`config.mk`:
```
export PLATFORM = asap7
export DESIGN_NAME = bird_motion_ctrl
export DESIGN_NICKNAME = d
export VERILOG_FILES = /design/src/rtl/bird_motion_ctrl.sv
export SDC_FILE = /design/constraint.sdc
export NUM_CORES = 1
export LEC_CHECK = 0
export ABC_AREA = 1
export BUFFER_PORTS_ARGS = -buffer_cell BUFx2_ASAP7_75t_R
export CORE_MARGIN = 1
export CORE_UTILIZATION = 46
export CORNER = BC
export CTS_BUF_LIST = BUFx8_ASAP7_75t_R
export DETAILED_ROUTE_END_ITERATION = 6
export HOLD_SLACK_MARGIN = 15.0
export PLACE_DENSITY = 0.77
export SYNTH_ARGS = -nofsm -noshare
export SYNTH_HDL_FRONTEND = slang
export SYNTH_SLANG_ARGS = --single-unit
```
`constraint.sdc`:
```
# times in ps, capacitances in fF
create_clock -name clk -period 600 [get_ports clk]
set_clock_uncertainty 5 [all_clocks]
set_input_delay 60 -clock clk [delete_from_list [all_inputs] [get_ports clk]]
set_output_delay 60 -clock clk [all_outputs]
set_load 0.5 [all_outputs]
```
`src/rtl/bird_motion_ctrl.sv`:
```
// Bird vertical motion engine: fixed-point position/velocity, semi-implicit Euler per frame.
// Optional BIRD_FRAME_EXT_EN: physics tick from rising edge of frame_en instead of internal divider.
module bird_motion_ctrl #(
    parameter int FRAME_DIV     = 1083334,
    parameter int Y_W           = 12,
    parameter int FRAC_W        = 4,
    parameter int GRAVITY_Q     = 16,
    parameter int JUMP_V_Q      = 192,
    parameter int MAX_V_Q       = 240,
    parameter int X_INIT        = 300,
    parameter int Y_INIT        = 384,
    parameter int CEIL_Y        = 0,
    parameter int FLOOR_Y       = 633,
    parameter int JUMP_COOLDOWN = 0,
    parameter int ANGLE_SHIFT   = 3,
    parameter int ANGLE_MAX     = 30
) (
    input  logic                     clk,
    input  logic                     rst,
    input  logic                     key_jump,
    input  logic                     ai_jump,
    input  logic                     auto_mode,
    input  logic                     game_active,
    input  logic                     frame_en,
    output logic [Y_W-1:0]           bird_x,
    output logic [Y_W-1:0]           bird_y,
    output logic signed [FRAC_W+8:0] bird_vel,
    output logic signed [9:0]        bird_angle,
    output logic                     on_ground,
    output logic                     hit_ceiling,
    output logic                     frame_tick,
    output logic [1:0]               state
);

    localparam int PW   = Y_W + FRAC_W + 1;
    localparam int VW   = FRAC_W + 9;
    localparam int CD_W = $clog2(JUMP_COOLDOWN + 2);

    localparam logic signed [PW-1:0] SPAWN_P = PW'(Y_INIT * (1 << FRAC_W));
    localparam logic signed [PW-1:0] FLOOR_P = PW'(FLOOR_Y * (1 << FRAC_W));
    localparam logic signed [PW-1:0] CEIL_P  = PW'(CEIL_Y * (1 << FRAC_W));
    localparam logic signed [VW-1:0] GRAV_V  = VW'(GRAVITY_Q);
    localparam logic signed [VW-1:0] MAX_V   = VW'(MAX_V_Q);
    localparam logic signed [VW-1:0] JUMP_V  = VW'(-JUMP_V_Q);
    localparam logic signed [VW-1:0] AMAX    = VW'(ANGLE_MAX);

    typedef enum logic [1:0] {
        IDLE   = 2'd0,
        FLY    = 2'd1,
        LANDED = 2'd2
    } state_t;

    state_t                  state_q, state_d;
    logic signed [PW-1:0]    pos_q, pos_d, p_new, v_ext;
    logic signed [VW-1:0]    vel_q, vel_d, v_sum, v_fall, v_new;
    logic signed [9:0]       ang_q, ang_d;
    logic [CD_W-1:0]         cd_q, cd_d;
    logic                    pend_q, pend_d;
    logic                    hit_q, hit_d;
    logic                    ft_q;
    logic [2:0]              key_sync;
    logic                    key_rise;
    logic                    req;
    logic                    tick;

`ifdef BIRD_FRAME_EXT_EN
    logic frame_en_q;

    // Remember last frame_en level to find its rising edge
    always_ff @(posedge clk or posedge rst) begin
        if (rst) frame_en_q <= 1'b0;
        else     frame_en_q <= frame_en;
    end

    assign tick = frame_en & ~frame_en_q;
`else
    localparam int DIV_W = (FRAME_DIV > 1) ? $clog2(FRAME_DIV) : 1;

    logic [DIV_W-1:0] div_cnt;
    logic             unused_frame_en;

    assign unused_frame_en = frame_en;
    assign tick = (div_cnt == DIV_W'(FRAME_DIV - 1));

    // Free-running frame divider, wraps at FRAME_DIV-1
    always_ff @(posedge clk or posedge rst) begin
        if (rst)       div_cnt <= '0;
        else if (tick) div_cnt <= '0;
        else           div_cnt <= div_cnt + DIV_W'(1);
    end
`endif

    // Key synchroniser plus one history flop for edge detection
    always_ff @(posedge clk or posedge rst) begin
        if (rst) key_sync <= '0;
        else     key_sync <= {key_sync[1:0], key_jump};
    end

    assign key_rise = key_sync[1] & ~key_sync[2];
    assign req      = auto_mode ? ai_jump : key_rise;

    function automatic logic signed [9:0] to_angle(input logic signed [VW-1:0] v);
        logic signed [VW-1:0] s;
        s = v >>> ANGLE_SHIFT;
        if (s > AMAX)       s = AMAX;
        else if (s < -AMAX) s = -AMAX;
        return s[9:0];
    endfunction

    // Candidate velocity and position for this tick
    always_comb begin
        v_sum  = vel_q + GRAV_V;
        v_fall = (v_sum > MAX_V) ? MAX_V : v_sum;
        v_new  = pend_q ? JUMP_V : v_fall;
        v_ext  = v_new;
        p_new  = pos_q + v_ext;
    end

    // Next-state and datapath update
    always_comb begin
        state_d = state_q;
        pos_d   = pos_q;
        vel_d   = vel_q;
        ang_d   = ang_q;
        pend_d  = pend_q;
        cd_d    = cd_q;
        hit_d   = 1'b0;
        unique case (state_q)
            IDLE: begin
                pos_d  = SPAWN_P;
                vel_d  = '0;
                ang_d  = '0;
                pend_d = 1'b0;
                cd_d   = '0;
                if (game_active) state_d = FLY;
            end
            FLY, LANDED: begin
                if (tick) begin
                    pend_d = 1'b0;
                    if (pend_q)          cd_d = CD_W'(JUMP_COOLDOWN);
                    else if (cd_q != '0) cd_d = cd_q - CD_W'(1);
                    if (state_q == LANDED && !pend_q) begin
                        vel_d = '0;
                    end else if (p_new >= FLOOR_P) begin
                        pos_d   = FLOOR_P;
                        vel_d   = '0;
                        state_d = LANDED;
                    end else if (p_new <= CEIL_P) begin
                        pos_d   = CEIL_P;
                        vel_d   = '0;
                        hit_d   = 1'b1;
                        state_d = FLY;
                    end else begin
                        pos_d   = p_new;
                        vel_d   = v_new;
                        state_d = FLY;
                    end
                    ang_d = to_angle(vel_d);
                end
            end
            default: state_d = IDLE;
        endcase
        if (!game_active) begin
            state_d = IDLE;
            pos_d   = SPAWN_P;
            vel_d   = '0;
            ang_d   = '0;
            pend_d  = 1'b0;
            cd_d    = '0;
            hit_d   = 1'b0;
        end
        if (req && state_q != IDLE && game_active && cd_d == '0)
            pend_d = 1'b1;
    end

    // FSM state register
    always_ff @(posedge clk or posedge rst) begin
        if (rst) state_q <= IDLE;
        else     state_q <= state_d;
    end

    // Physics and flag registers
    always_ff @(posedge clk or posedge rst) begin
        if (rst) begin
            pos_q  <= SPAWN_P;
            vel_q  <= '0;
            ang_q  <= '0;
            cd_q   <= '0;
            pend_q <= 1'b0;
            hit_q  <= 1'b0;
            ft_q   <= 1'b0;
        end else begin
            pos_q  <= pos_d;
            vel_q  <= vel_d;
            ang_q  <= ang_d;
            cd_q   <= cd_d;
            pend_q <= pend_d;
            hit_q  <= hit_d;
            ft_q   <= tick;
        end
    end

    assign bird_x      = Y_W'(X_INIT);
    assign bird_y      = pos_q[FRAC_W +: Y_W];
    assign bird_vel    = vel_q;
    assign bird_angle  = ang_q;
    assign on_ground   = (state_q == LANDED);
    assign hit_ceiling = hit_q;
    assign frame_tick  = ft_q;
    assign state       = state_q;

endmodule

```
==> results_dict.tcl, run 1 <==
set metrics [dict create \
    status "complete, no violations" \
    ys_seq_area_share_pct 31.27 \
    drtPass1Iterations 6 \
    grt_overflow 0 \
    cp-end-kind "flop" \
    dp_hpwl_microns 1186 \
    path_max_fanout 9 \
    slew_headroom_pct 37.34 \
    drive_gt1_share_pct 22.18 \
    initial_utilization_pct 46.48 \
    final_util_pct 51.69 \
    peakVddDrop_uv 2708 \
    die_w_microns 14.78 \
    hold_class "in2reg" \
    synth.area.top_cells "DFFASRHQNx1, OAI21x1, NOR2x1" \
    fmax_mhz 1912 \
    final-hold-violation-count 0 \
    critPathSlowestCell "DFFASRHQNx1" \
    syn_inst 611 \
    htreeDepth 3 \
    routedWlPerCell_microns 1.789 \
    boundaryPins 59 \
    core-area_sq_um 161.7 \
    drtIter0Drc 66 \
    synth.distinct_cells 32 \
    die_area_sq_um 218.5 \
    rsz0062_at_grt "no" \
    cts_buffer_depth 2 \
    place_area_sq_um 81.44 \
    cp.required_ps 621 \
    routed_via_density 6.440 \
    fin_crit_sh_pct 87.19 \
    nets 712 \
    gp_congestion 0.5685 \
    slew_violations 0 \
    post-route-min-period_ps 523.1 \
    netlist_area_sq_um 75.16 \
    crit_buf_inv 3 \
    cp.arrival_ps 544 \
    timing.hold.ws_ps 24.23 \
    cts-root-buf "BUFx8" \
    synth_top_cell_area_share_pct 31.27 \
    crit_type "reg2reg" \
    ant_nets 0 \
    grt_pass1_vias 4968 \
    p_per_area_nw_per_um2 8937 \
    grt_usage_pct 8.517 \
    drc 0 \
    num_antenna_cells 0 \
    ys_warn_count 1 \
    rows 47 \
    area_growth_pct 11.21 \
    setup_viol 0 \
    cap_violations 0 \
    vias 5165 \
    final_area_sq_um 83.59 \
    power_mw 0.7471 \
    cts_buffers 9 \
    cts.clk_slew.worst_paths_ps 11 \
    cts_resized 0 \
    die_y_microns 14.78 \
    finalWirelength_microns 1435 \
    grt_max_degree 63 \
    cpLargestDelayFamily "simple AND/OR/NAND/NOR gates" \
    setup-tns-final_ps 0 \
    yosys.area.top_type "DFFASRHQNx1" \
    grt_pass1_wl_microns 2358 \
    final_common_cell "INVx1" \
    start_kind "flop" \
    cp_cell_sequence "NOR2x2, NAND2x2, XOR2x2, AOI21x1, NAND3x1, AOI21x1, NAND3x1, INVx1, FAx1, INVx1, NAND3x1, NOR2x1, OAI21x1, XOR2x2, NOR3x1, INVx2, NOR2x1, NAND2x1, OAI21x1, NOR2x2, AND3x1, AOI21x1, OAI21x1" \
    layout_common_cells "INVx1, NOR2x1, TIEHIx1, NAND2x1, DFFASRHQNx1" \
    ys_seq_elements 62 \
    power.leakage_nw 44.97 \
    critical-path-max-stage-delay_ps 63 \
    portBuffers 43 \
    tightest_slew_ps 200.5 \
    clkSinkCount 62 \
    syn_avg_cell_area_sq_um 0.1230 \
    clk_latency_ps 41 \
    cts_tree "built" \
]
==> kinds of logic (layout without fill, tap and decap cells) <==
| logic type | count (synthesis) | count (layout) | synth area share (%) |
|---|---|---|---|
| fa+ha+maj | 1 | 1 | 0.2716 |
| other cells | 2 | 76 | 0.1164 |
| flops | 62 | 62 | 31.27 |
| simple gates | 225 | 225 | 30.22 |
| xor+xnor | 36 | 36 | 7.682 |
| compound gates | 129 | 129 | 19.42 |
| buf+inv | 156 | 179 | 11.02 |
==> synth_stat cells (all sizes together) <==
cell type	number
DFFASRHQN	62
OA21	11
XOR2	36
NOR2	74
AO21	18
AO32	11
NOR3	6
AND4	4
OAI21	55
AND3	22
AOI21	23
BUF	37
FA	1
AND2	19
AO22	2
INV	119
TIEHI	1
AOI22	7
TIELO	1
NAND3	19
OA211	2
NAND2	71
AND5	4
OR4	2
OR2	4
==> registers in the layout, summed over array words and instances (netlist names), 2 cells and up <==
signal      flops
div_cnt        21
pos_q          14
bird_vel       13
bird_angle      5
key_sync        3
state           2
==> power by group <==
part	switching [mW]	total [mW]	leakage, nW	internal (mW)
sequential	0.0204	0.143	6.48	0.122
clock	0.0603	0.138	1.72	0.0781
combinational	0.300	0.466	36.8	0.166
total	0.381	0.747	45.0	0.366
==> final cells by class <==
type | count | area, sq um
clock buffer | 10 | 1.750
multi-input combinational | 391 | 43.29
clock inverter | 5 | 0.3208
fill | 853 | 78.13
inverter | 119 | 5.365
tap | 94 | 2.741
timing repair buffer | 45 | 3.295
sequential | 62 | 23.50
tie | 76 | 3.324
==> path summary, 6_finish.rpt <==
kind,start,to,slack [ps],cells past startpoint
worst min-delay path,key_jump,key_sync[0],24,2
worst max-delay path,bird_vel[4],bird_angle[0],77,23
worst max register to register,bird_vel[4],bird_angle[0],77,23
max in group asynchronous,rst,pos_q[12],450,2
worst min register to register,key_sync[0],key_sync[1],26,1
min in group asynchronous,rst,key_sync[0],61,2
==> layer usage <==
layer / global-route usage (%) / wire length, microns / up-vias
M4: 2.676 / 128 / 56
M1: - / - / 2017
M3: 18.41 / 769 / 256
M6: 0 / 0 / 0
M2: 17.80 / 492 / 2836
M5: 2.402 / 45 / 0
M7: 0 / 0 / -
==> what timing repair did <==
| item | in CTS | in global routing |
|---|---|---|
| hold buffers | 1 | 0 |
| endpoints found under the hold margin | 1 | 0 |
| setup buffers | 0 | 0 |
==> per-stage QoR <==
stage	worst slack (ps)	cells
after global placement	86.04	786
after global routing	53.15	802
after CTS	77.61	802
final	76.88	802
after floorplan	131.0	685
after detailed placement	79.80	786
Note: power is estimated with default switching activity, not from simulation.
==> run 2: changes to the inputs <==
--- a/config.mk
+++ b/config.mk
@@ -7,6 +7,7 @@
 export LEC_CHECK = 0
 export ABC_AREA = 1
 export BUFFER_PORTS_ARGS = -buffer_cell BUFx2_ASAP7_75t_R
+export CORE_ASPECT_RATIO = 1.75
 export CORE_MARGIN = 1
 export CORE_UTILIZATION = 46
 export CORNER = BC
==> run 2 against run 1 <==
Non-clock buffer count stayed put. Global-route usage is 0.12 points higher. Setup slack worse by 9.1 ps. Register-to-register slack worse by 9 ps. Utilization is 0.96 points higher. Cell area is 1.3% higher. Critical endpoint unchanged. Highest routed layer unchanged.
==> results_dict.tcl, run 2 (same netlist as run 1, synthesis figures left out) <==
set metrics [dict create \
    routed_via_density 6.292 \
    status "complete, no violations" \
    cts_buffers 9 \
    grt_max_degree 63 \
    cts-root-buf "BUFx8" \
    tightest_slew_ps 225.0 \
    final_util_pct 52.65 \
    rows 62 \
    p_per_area_nw_per_um2 8980 \
    ant_nets 0 \
    cts_buffer_depth 2 \
    start_kind "flop" \
    r2r-start "bird_vel[4]" \
    htreeDepth 3 \
    drc 0 \
    cp.required_ps 620 \
    grt_overflow 0 \
    fin_crit_sh_pct 88.71 \
    nets 712 \
    cts_tree "built" \
    path_max_fanout 9 \
    drtIter0Drc 149 \
    area_growth_pct 12.71 \
    top_register "div_cnt" \
    postCtsSetupBuffers 0 \
    die_y_microns 18.91 \
    fillCellCount 845 \
    routedWlPerCell_microns 1.834 \
    final_common_cell "INVx1" \
    grt_usage_pct 8.634 \
    cp-end-kind "flop" \
    drive_gt1_share_pct 22.43 \
    reg2reg_slack_ps 68 \
    crit_type "reg2reg" \
    setup-tns-final_ps 0 \
    grt_pass1_vias 5209 \
    boundaryPins 59 \
    num_antenna_cells 0 \
    die_w_microns 11.66 \
    rsz0062_at_grt "no" \
    clk_latency_ps 40 \
    vias 5241 \
    core-area_sq_um 160.9 \
    r2r_cells 23 \
    dp_hpwl_microns 1296 \
    hold_end "key_sync[0]" \
    setup_viol 0 \
    power.leakage_nw 45.20 \
    gp_congestion 0.5957 \
    cts_resized 0 \
    slew_headroom_pct 29.67 \
    hold_buffers 1 \
    clkSinkCount 62 \
    hold_start "key_jump" \
    r2r-end "bird_angle[0]" \
    cts.clk_slew.worst_paths_ps 11 \
    hold_class "in2reg" \
    fmax_mhz 1879 \
    cap_violations 0 \
    die_area_sq_um 220.5 \
    multi_input_area_sq_um 43.29 \
    slew_violations 0 \
    grt_pass1_wl_microns 2466 \
    min_path_cells 2 \
    seq_area_sq_um 23.50 \
    post-route-min-period_ps 532.3 \
    final-hold-violation-count 0 \
    portBuffers 43 \
    cp.arrival_ps 552 \
    peakVddDrop_uv 3221 \
    layout_common_cells "INVx1, NOR2x1, TIEHIx1, NAND2x1, DFFASRHQNx1" \
    finalWirelength_microns 1528 \
    largest_reg_flops 21 \
    drtPass1Iterations 4 \
    initial_utilization_pct 46.71 \
]
[run 2: changes by cell type in the layout (fill, tap and decap cells not counted), sizes merged]
cell / delta
BUF: +1
[run 2: how the worst max path moves through the flow]
stage	depth (start not counted)	to	slack, ps	startpoint
6_report	23	bird_angle[0]	68	bird_vel[4]
5_1_grt	23	bird_angle[0]	52	bird_vel[4]
4_1_cts	23	bird_angle[0]	73	bird_vel[4]
3_5_place_dp	23	bird_angle[0]	77	bird_vel[4]
3_3_place_gp	23	bird_angle[2]	83	bird_vel[4]
2_1_floorplan	23	bird_angle[2]	131	bird_vel[6]
[run 2: area by class of cell]
| class | instances | area share [%] |
|---|---|---|
| clock buffer | 11 | 2.272 |
| tie | 76 | 3.924 |
| multi-input combinational | 391 | 51.10 |
| timing repair buffer | 45 | 3.890 |
| tap | 124 | 4.269 |
| sequential | 62 | 27.75 |
| clock inverter | 5 | 0.4647 |
| inverter | 119 | 6.334 |
[run 2: metal layers]
| layer | vias up | track usage [%] | wire length (microns) |
|---|---|---|---|
| M7 | - | 0 | 0 |
| M6 | 0 | 0 | 0 |
| M5 | 0 | 2.842 | 59 |
| M4 | 61 | 1.439 | 71 |
| M3 | 212 | 22.36 | 960 |
| M2 | 2950 | 14.17 | 436 |
| M1 | 2018 | - | - |
[run 2: power breakdown]
group / internal, mW / switching [mW] / leakage, nW / total, mW
Clock: 0.0867 / 0.0632 / 1.95 / 0.150
Sequential: 0.122 / 0.0201 / 6.48 / 0.142
Combinational: 0.166 / 0.303 / 36.8 / 0.469
[run 2: worst max-delay path, cell delays in order (launching register included)]
cell	delay, ps
DFFASRHQNx1	62
NOR2x2	22
NAND2x2	25
XOR2x2	32
AOI21x1	9
NAND3x1	14
AOI21x1	24
NAND3x1	22
INVx1	13
FAx1	31
INVx1	14
NAND3x1	20
NOR2x1	11
OAI21x1	22
XOR2x2	33
NOR3x1	15
INVx2	12
NOR2x1	11
NAND2x1	10
OAI21x1	16
NOR2x2	25
AND3x1	28
AOI21x1	19
OAI21x1	12
[run 2: stage by stage]
stage          setup WS (ps)  area, sq um  total power, mW  std cells  hold WS (ps)
2_1_floorplan          131.0        78.40           0.5598        685         25.83
3_3_place_gp           82.86        82.32           0.6039        816         27.35
3_5_place_dp           76.97        82.32           0.6094        816         27.17
4_1_cts                73.37        84.71           0.7606        833         24.67
5_1_grt                51.56        84.71           0.7866        833         25.31
6_report               67.75        84.71           0.7607        833         26.34
==> run 3: changes to the inputs <==
==> constraint.sdc (replaced) <==
# times in ps, capacitances in fF
create_clock -name clk -period 600 [get_ports clk]
set_clock_uncertainty 5 [all_clocks]
set_input_delay 120 -clock clk [delete_from_list [all_inputs] [get_ports clk]]
set_output_delay 120 -clock clk [all_outputs]
set_load 0.5 [all_outputs]
==> run 3 against run 2 <==
First-iteration DRC count fell by 27%. Sequential share of layout area increased by 0.13 points. Sequential power about the same. Global-route usage is 0.15 points higher. Final cell count decreased by 0.12%. Total power down 2.5%. Flip-flop and latch count did not move. Register-to-register slack about the same. Combinational power barely moved. Count of clock-buffer cells in the layout fell by 2. Critical endpoint is now bird_angle[2]. Largest power group unchanged. Highest routed layer unchanged.
==> results_dict.tcl, run 3 (same netlist as run 1, synthesis figures left out) <==
set metrics [dict create \
    hold_end "key_sync[1]" \
    path_max_fanout 9 \
    dp.cells 816 \
    portBuffers 43 \
    gp_congestion 0.6010 \
    slew_violations 0 \
    top_register "div_cnt" \
    reg2reg_slack_ps 67 \
    drc 0 \
    cts.clk_slew.worst_paths_ps 10 \
    largest_reg_flops 21 \
    r2r-start "bird_vel[5]" \
    status "complete, no violations" \
    boundaryPins 59 \
    critPathSlowestCell "DFFASRHQNx1" \
    clk_latency_ps 41 \
    dp_hpwl_microns 1318 \
    clkSinkCount 62 \
    core-area_sq_um 160.9 \
    cp_cell_sequence "NOR2x2, NAND2x2, XOR2x2, AOI21x1, NAND3x1, AOI21x1, NAND3x1, INVx1, FAx1, INVx1, NAND3x1, NOR2x1, OAI21x1, XOR2x2, NOR3x1, INVx2, NOR2x1, NAND2x1, OAI21x1, NOR2x2, AND3x1, AOI21x1, OAI21x1" \
    critical-path-max-stage-delay_ps 64 \
    r2r_cells 23 \
    setup_viol 0 \
    peakVddDrop_uv 2689 \
    postCtsSetupBuffers 0 \
    rsz0062_at_grt "no" \
    rows 62 \
    routedWlPerCell_microns 1.870 \
    final_util_pct 52.39 \
    cp.arrival_ps 553 \
    stdcell_count 832 \
    m3_length_microns 965 \
    layout_common_cells "INVx1, NOR2x1, TIEHIx1, NAND2x1, DFFASRHQNx1" \
    grt_max_degree 63 \
    p_per_area_nw_per_um2 8799 \
    final-hold-violation-count 0 \
    num_antenna_cells 0 \
    maxUsedRoutingLayer "M5" \
    fmax_mhz 1876 \
    drtPass1Iterations 4 \
    initial_utilization_pct 46.71 \
    htreeDepth 3 \
    die_y_microns 18.91 \
    area_growth_pct 12.16 \
    nets 711 \
    grt_usage_pct 8.780 \
    grt_overflow 0 \
    wl_m4_microns 69 \
    routed_via_density 6.270 \
    grt_pass1_vias 5207 \
    vias 5217 \
    cts_buffer_depth 2 \
    die_area_sq_um 220.5 \
    cts_buffers 9 \
    cts_resized 0 \
    crit_type "reg2reg" \
    cp.required_ps 620 \
    grt_pass1_wl_microns 2486 \
    hold_buffers 0 \
    drt-m2-wl_microns 453 \
    start_kind "flop" \
    ant_nets 0 \
    power.leakage_nw 44.81 \
    post-route-min-period_ps 533.2 \
    die_w_microns 11.66 \
    hold_class "reg2reg" \
    cts-root-buf "BUFx8" \
    cap_violations 0 \
    min_path_cells 1 \
    drive_gt1_share_pct 21.89 \
    fin_crit_sh_pct 88.86 \
    tightest_slew_ps 232.7 \
    slew_headroom_pct 27.30 \
    cts_tree "built" \
    cp-end-kind "flop" \
    critPathLaunch "bird_vel[5]" \
    hold_start "key_sync[0]" \
    final_common_cell "INVx1" \
    final_area_sq_um 84.30 \
    drtIter0Drc 109 \
    r2r-end "bird_angle[2]" \
    finalWirelength_microns 1556 \
    setup-tns-final_ps 0 \
    place_area_sq_um 82.32 \
]
## run 3: how the worst max path moves through the flow
stage	depth (start not counted)	slack, ps	to
after global routing	24	47	bird_angle[2]
after global placement	23	82	bird_angle[2]
after floorplan	23	131	bird_angle[2]
after CTS	23	72	bird_angle[2]
after detailed placement	23	75	bird_angle[0]
final	23	67	bird_angle[2]
## run 3: worst max-delay path, delay by kind of cell, from the launching register on
kind / cells / cell delay [ps]
XOR/XNOR: 2 / 64
adder cells (fa/ha/maj): 1 / 31
flip-flops: 1 / 64
buffers and inverters: 3 / 39
AO/OA/AOI/OAI: 6 / 101
AND/OR/NAND/NOR: 11 / 201
## run 3: final cells by class
cell class / count / area (sq um)
inverters: 119 / 5.365
tie cells: 76 / 3.324
clock buffers: 9 / 1.575
flip-flops and latches: 62 / 23.50
multi-input cells: 391 / 43.29
fillers: 808 / 76.60
repair buffers: 44 / 3.222
well taps: 124 / 3.616
clock inverters: 7 / 0.4082
## run 3: stage by stage
step           hold WS, ps  total power [mW]  worst slack (ps)
2_1_floorplan        25.83            0.5598             131.0
3_3_place_gp         27.31            0.6041             82.46
3_5_place_dp         27.76            0.6100             75.13
4_1_cts              28.04            0.7410             72.46
5_1_grt              28.53            0.7665             46.71
6_report             28.07            0.7418             66.82
## run 3: power by group
group | switching [mW] | internal, mW
clock network | 0.0597 | 0.0716
registers | 0.0202 | 0.122
logic | 0.302 | 0.166
total | 0.382 | 0.360
## run 3: layer usage
layer	vias up	global-route usage, %
M1	2016	-
M2	2894	14.65
M3	238	22.20
M4	69	1.439
M5	0	3.388
M6	0	0
M7	-	0
